[config.mk]
export PLATFORM = ihp-sg13g2
export DESIGN_NAME = leve2_id
export DESIGN_NICKNAME = d
export VERILOG_FILES = /design/src/rtl/leve_pkg.sv /design/src/rtl/leve2_regfile.sv /design/src/rtl/leve2_id.sv
export SDC_FILE = /design/constraint.sdc
export NUM_CORES = 2
export LEC_CHECK = 0
export BUFFER_PORTS_ARGS = -buffer_cell sg13g2_buf_2
export CORE_MARGIN = 22
export CORE_UTILIZATION = 57
export DETAILED_ROUTE_END_ITERATION = 7
export GPL_ROUTABILITY_DRIVEN = 0
export PLACE_DENSITY = 0.77
export SLEW_MARGIN = 20
export SYNTH_ARGS = -nofsm -noshare
export SYNTH_HDL_FRONTEND = slang
export SYNTH_SLANG_ARGS = --single-unit
[constraint.sdc]
create_clock -name CLK -period 2.4 [get_ports CLK]
set_clock_uncertainty 0.1 [all_clocks]
set_input_delay 0.48 -clock CLK [delete_from_list [all_inputs] [get_ports CLK]]
set_output_delay 0.48 -clock CLK [all_outputs]
set_load 0.1 [all_outputs]
[src/rtl/leve_pkg.sv]
// Shared definitions for the leve2 decode stage: default sizes, instruction
// field positions and the operand/register-index types.
package leve_pkg;

  localparam int XLEN_DEF    = 32;
  localparam int NUM_REG_DEF = 32;
  localparam int MAX_NREAD   = 3;

  // Instruction field bit positions (each register field is 5 bits wide).
  localparam int RIDX_W  = 5;
  localparam int RD_LSB  = 7;
  localparam int RS1_LSB = 15;
  localparam int RS2_LSB = 20;
  localparam int RS3_LSB = 27;

  typedef logic [RIDX_W-1:0] ridx_t;

  // Operand bundle for the widest configuration, index 0 = rs1.
  typedef logic [MAX_NREAD-1:0][XLEN_DEF-1:0] opnd_arr_t;

  // Source register index n (0 = rs1, 1 = rs2, 2 = rs3) of an instruction.
  function automatic ridx_t src_field(input logic [31:0] instr, input int n);
    case (n)
      0:       return instr[RS1_LSB +: RIDX_W];
      1:       return instr[RS2_LSB +: RIDX_W];
      default: return instr[RS3_LSB +: RIDX_W];
    endcase
  endfunction

  // Destination register index of an instruction.
  function automatic ridx_t rd_field(input logic [31:0] instr);
    return instr[RD_LSB +: RIDX_W];
  endfunction

endpackage

[src/rtl/leve2_regfile.sv]
// Architectural register file: NREAD combinational read ports, one write
// port. x0 is hard-wired to zero and a same-cycle write is visible on reads.
// The storage is deliberately not reset.
module leve2_regfile
  import leve_pkg::*;
#(
  parameter int XLEN    = XLEN_DEF,
  parameter int NUM_REG = NUM_REG_DEF,
  parameter int NREAD   = 2
) (
  input  logic                        CLK,
  input  logic                        WE,
  input  ridx_t                       WA,
  input  logic [XLEN-1:0]             WD,
  input  ridx_t [NREAD-1:0]           RA,
  output logic [NREAD-1:0][XLEN-1:0]  RD
);

  logic [XLEN-1:0] mem [NUM_REG];

  // Write port; writes to x0 are dropped so x0 never holds data.
  always_ff @(posedge CLK) begin
    if (WE && (WA != '0)) begin
      mem[WA] <= WD;
    end
  end

  // Read ports with x0 forced to zero and write-through of the current write.
  always_comb begin
    RD = '0;
    for (int i = 0; i < NREAD; i++) begin
      if (RA[i] == '0) begin
        RD[i] = '0;
      end else if (WE && (WA == RA[i])) begin
        RD[i] = WD;
      end else begin
        RD[i] = mem[RA[i]];
      end
    end
  end

endmodule

[src/rtl/leve2_id.sv]
// Instruction decode stage: reads source operands (with EX and WB
// forwarding), detects load-use hazards against the instruction in EX and
// registers PC/instruction/operands toward EX.
//
// Handshake: a transfer on either side happens on a rising edge where
// valid and ready are both high in the preceding cycle. IF_READY is
// combinational and never depends on IF_VALID. OVALID, once high, stays
// high with stable OPC/OINSTR/RS until OREADY is seen, except that FLUSH
// or RST drops it.
module leve2_id
  import leve_pkg::*;
#(
  parameter int XLEN    = XLEN_DEF,
  parameter int NUM_REG = NUM_REG_DEF,
  parameter int NREAD   = 2,
  parameter int CNTW    = 32
) (
  input  logic                        CLK,
  input  logic                        RST,
  input  logic                        IF_VALID,
  output logic                        IF_READY,
  input  logic [XLEN-1:0]             IF_PC,
  input  logic [31:0]                 IF_INSTR,
  input  logic                        FLUSH,
  output logic                        OVALID,
  input  logic                        OREADY,
  output logic [XLEN-1:0]             OPC,
  output logic [31:0]                 OINSTR,
  output logic [NREAD-1:0][XLEN-1:0]  RS,
  input  logic                        EX_WE,
  input  logic                        EX_RD_VALID,
  input  logic [XLEN-1:0]             EX_RD,
  input  logic                        WB_WE,
  input  logic [4:0]                  WB_WA,
  input  logic [XLEN-1:0]             WB_RD,
  output logic [CNTW-1:0]             STALL_CNT
);

  ridx_t [NREAD-1:0]          src;
  ridx_t                      ex_rd;
  logic                       ex_fwd;
  logic                       src_hit;
  logic                       hazard;
  logic                       capture;
  logic [NREAD-1:0][XLEN-1:0] rf_rd;
  logic [NREAD-1:0][XLEN-1:0] opnd;

  // Source register indices of the instruction presented by fetch.
  always_comb begin
    src = '0;
    for (int i = 0; i < NREAD; i++) begin
      src[i] = src_field(IF_INSTR, i);
    end
  end

  leve2_regfile #(
    .XLEN    (XLEN),
    .NUM_REG (NUM_REG),
    .NREAD   (NREAD)
  ) u_regfile (
    .CLK (CLK),
    .WE  (WB_WE),
    .WA  (WB_WA),
    .WD  (WB_RD),
    .RA  (src),
    .RD  (rf_rd)
  );

  assign ex_rd  = rd_field(OINSTR);
  assign ex_fwd = OVALID && EX_WE;

  // Load-use hazard: EX will write a used source but has no result yet.
  always_comb begin
    src_hit = 1'b0;
    for (int i = 0; i < NREAD; i++) begin
      if (src[i] == ex_rd) begin
        src_hit = 1'b1;
      end
    end
    hazard = !RST && ex_fwd && (ex_rd != '0) && src_hit && !EX_RD_VALID;
  end

  assign IF_READY = RST || (!hazard && (!OVALID || OREADY));
  assign capture  = IF_VALID && IF_READY && !FLUSH;

  // Operand select: x0, then EX result, then the register file (which
  // already covers the WB write-through case).
  always_comb begin
    opnd = '0;
    for (int i = 0; i < NREAD; i++) begin
      if (src[i] == '0) begin
        opnd[i] = '0;
      end else if (ex_fwd && (ex_rd == src[i])) begin
        opnd[i] = EX_RD;
      end else begin
        opnd[i] = rf_rd[i];
      end
    end
  end

  // Output register: flush beats capture beats hold; otherwise a bubble.
  always_ff @(posedge CLK) begin
    if (RST) begin
      OVALID <= 1'b0;
      OPC    <= '0;
      OINSTR <= '0;
      RS     <= '0;
    end else if (FLUSH) begin
      OVALID <= 1'b0;
    end else if (capture) begin
      OVALID <= 1'b1;
      OPC    <= IF_PC;
      OINSTR <= IF_INSTR;
      RS     <= opnd;
    end else if (OVALID && !OREADY) begin
      OVALID <= 1'b1;
    end else begin
      OVALID <= 1'b0;
    end
  end

  // Saturating count of cycles where fetch is held back by a hazard.
  always_ff @(posedge CLK) begin
    if (RST) begin
      STALL_CNT <= '0;
    end else if (IF_VALID && hazard && (STALL_CNT != '1)) begin
      STALL_CNT <= STALL_CNT + 1'b1;
    end
  end

endmodule

==> results.md <==
- Post-synthesis cell count: 4936
- I/O pin cnt: just over 300
- Routed Antenna Nets: 0
- H-tree level count: 5
- Min cycle time layout: between 2 and 2.5 ns
- Yosys reg bits: approximately 1200
- Synth Warn #: 2
- Register area share after synthesis: between 40% and 50%
- Max-cap violations: 0
- Layout fillers: 8410
- Seq. cell area: around 56000 µm²
- Gr ovfl total: 0
- Pleak: between 4000 and 5000 nW
- Via/cell ratio: 6.86
- Vias post-DR: 47300
- CTS tree: done
- RR Endpoint: STALL_CNT[13]
- Area of the multi-input gates: around 52000 µm²
- Distinct cells, synth: 37
- Peak supply drop: 8.42 mV
- Pwr Density: about 420 nW/µm²
- Place WS: -0.0847 ns
- R2R Setup Slk: roughly 0.27 ns
- Core footprint: between 150000 and 200000 µm²
- Post-DP HPWL: 231000 µm
- Routed WL: between 300000 and 400000 µm
- CTS Sinks: about 1200
- Pins over their fanout limit: 1
- Fin. Hold Viols: 0
- Row cnt: 118
- IO Port Bufs: between 300 and 400
- Initial Util: between 50% and 60%
- Die ar.: about 240000 µm²
- # setup viols final: 0
- Initial antenna violation count: 2
- Clk Latency, worst-skew pair: approximately 0.43 ns
- Inserted Clock Buffers: between 150 and 200
- Final worst slack: 0.109 ns
- Crit. End Element: primary output
- CP required: 1.82 ns
- Slew @ Worst Pin: 0.512 ns
- Tap cells: 0
- Startpoint type of the worst setup path: flop
- DR pass1 iterations: 5
- Cell depth of the worst min-delay path: 3
- Fin area: approximately 140000 µm²
- Iter 0 DRT Violations: 3805
- Avg Cell Area, Syn: about 23 µm²
- Critical path class: flop to primary output
- R2r startpoint: OINSTR[7]
- Pin count of the biggest net entering global routing: 17
- WHS: about 0.13 ns
- Die outline width: ~490 µm
- Wirelength per Cell: 43.6 µm
- Worst Hold Path EP: OPC[13]
- Area Overhead vs Synth: 20.8%
- Max clock buf depth: 4
- Total track usage: about 16%
- Part of the cycle the worst path needs: a little over nine tenths
- First-pass GRT wire length: around 420000 µm
- Commonest non-fill, non-tap cell in the layout: mux2_1
- Slew HR: 79.6%
- Min-delay src: IF_PC[13]
- Commonest non-fill, non-tap cells in the layout: mux2_1, tiehi, dfrbpq_1
- Mapped cell area: 115000 µm²
- Vias in the first global route: 47500
- Failing checks: fanout limit
- Slew Viols, Final: 0
- FMAX: ~440 MHz
- Clk pin slew, worst setup/hold paths: roughly 0.02 ns
- R2r worst-path depth: 11
- # diodes: 0
- Status: finished with violations
- Share of layout cells above drive strength 1: 15.2%
- Chip height: a little under 500 µm
- Worst endpoint data arrival time: around 1.7 ns
- Placed Area: ~130000 µm²
- Min-delay worst type: primary input to flop
- Crit path max fanout: 5
- Final net count: ~7000
- Drt drc: 0
- Root buffer cell: buf_16
[worst max-delay path by stage]
stage | from | endpoint | slack, ns | cells past startpoint
2_1_floorplan | OINSTR[10] | IF_READY | 0.007 | 7
3_3_place_gp | IF_INSTR[22] | RS[44] | -0.13 | 10
3_5_place_dp | IF_INSTR[24] | RS[38] | -0.08 | 10
4_1_cts | OINSTR[7] | IF_READY | 0.02 | 7
5_1_grt | OINSTR[7] | IF_READY | -0.04 | 7
6_report | OINSTR[7] | IF_READY | 0.11 | 7
[kinds of logic (layout without fill, tap and decap cells)]
kind of cell           count (synthesis)  in the layout  synth area share [%]
buffers and inverters                636           1447                  5.23
multiplexers                        1613           1613                  32.5
XOR/XNOR                              49             49                 0.621
AO/OA/AOI/OAI                        516            516                  5.00
flip-flops                          1153           1153                  49.3
AND/OR/NAND/NOR                      968            968                  7.35
other                                  1           1153               0.00634
[synth_stat cells]
library cell,count,area [µm²]
or4_1,31,450
a21oi_2,60,871
nand2b_2,1,14.5
tiehi,1,7.26
a21o_1,40,508
buf_2,240,2180
a22oi_1,60,651
nand2_2,61,664
nor2b_1,34,308
mux2_1,1216,22100
nor4_1,21,229
or3_1,2,25.4
nand2_1,329,2390
xnor2_1,31,450
a221oi_1,86,1250
nand4_1,68,740
nor2_1,185,1340
inv_1,48,261
or2_1,7,63.5
a21oi_1,111,1010
buf_1,250,1810
nand3_1,117,1060
nor2_2,1,10.9
buf_8,15,354
and2_1,15,136
nor3_1,38,345
and4_1,6,87.1
dfrbpq_1,1153,56500
nor4_2,5,109
mux4_1,397,15100
nand3b_1,3,38.1
nand2b_1,44,399
xor2_1,18,261
buf_16,6,272
inv_2,1,7.26
o21ai_1,159,1440
buf_4,76,1100
[power breakdown]
part           internal [mW]  switching, mW
logic                   4.10           3.22
clock network           12.7           6.25
registers               30.4           1.85
[routing by layer]
metal	routed length, µm	vias up	track usage, %
Metal5	1300	-	0.107
Metal4	21400	99	1.59
Metal3	140000	2316	26.3
Metal2	138000	22700	35.2
Metal1	-	22300	-
[flip-flops by register name, summed over array words and instances (netlist names)]
| register | cells |
|---|---|
| u_regfile.mem | 992 |
| RS | 64 |
| OINSTR | 32 |
| OPC | 32 |
| STALL_CNT | 32 |
| OVALID | 1 |
[timing repair]
item / CTS / global route
hold buffers: 1 / 0
gates resized for setup: 3 / 3
setup buffers: 2 / 2
pin swaps: 2 / 2
hold endpoints to repair: 1 / 0
setup endpoints to repair: 1 / 1
[worst max-delay path: stages, from the launching register on]
cell      delay [ns]
dfrbpq_2        0.27
xor2_1          0.13
nor4_2          0.22
a22oi_1         0.13
buf_4           0.11
nor2_2          0.13
o21ai_1         0.16
buf_16          0.13
[layout make-up]
type | count | area share, %
flip-flops and latches | 1153 | 40.8
multi-input cells | 3146 | 37.6
repair buffers | 1187 | 8.42
clock buffers | 210 | 6.88
tie cells | 1153 | 6.05
inverters | 49 | 0.194
clock inverters | 1 | 0.00393
[per-stage QoR]
stage | utilization (%) | setup TNS (ns) | total power [mW] | std cells
finish | 69.3 | 0 | 58.5 | 6899
global route | 69.3 | -0.0386 | 59.8 | 6899
CTS | 69.3 | 0 | 58.2 | 6897
detailed placement | 64.5 | -0.651 | 39.4 | 6683
global placement | 64.5 | -0.878 | 39.1 | 6683
floorplan | - | 0 | 37.1 | 6088
Power figures use the tool's default switching activity.
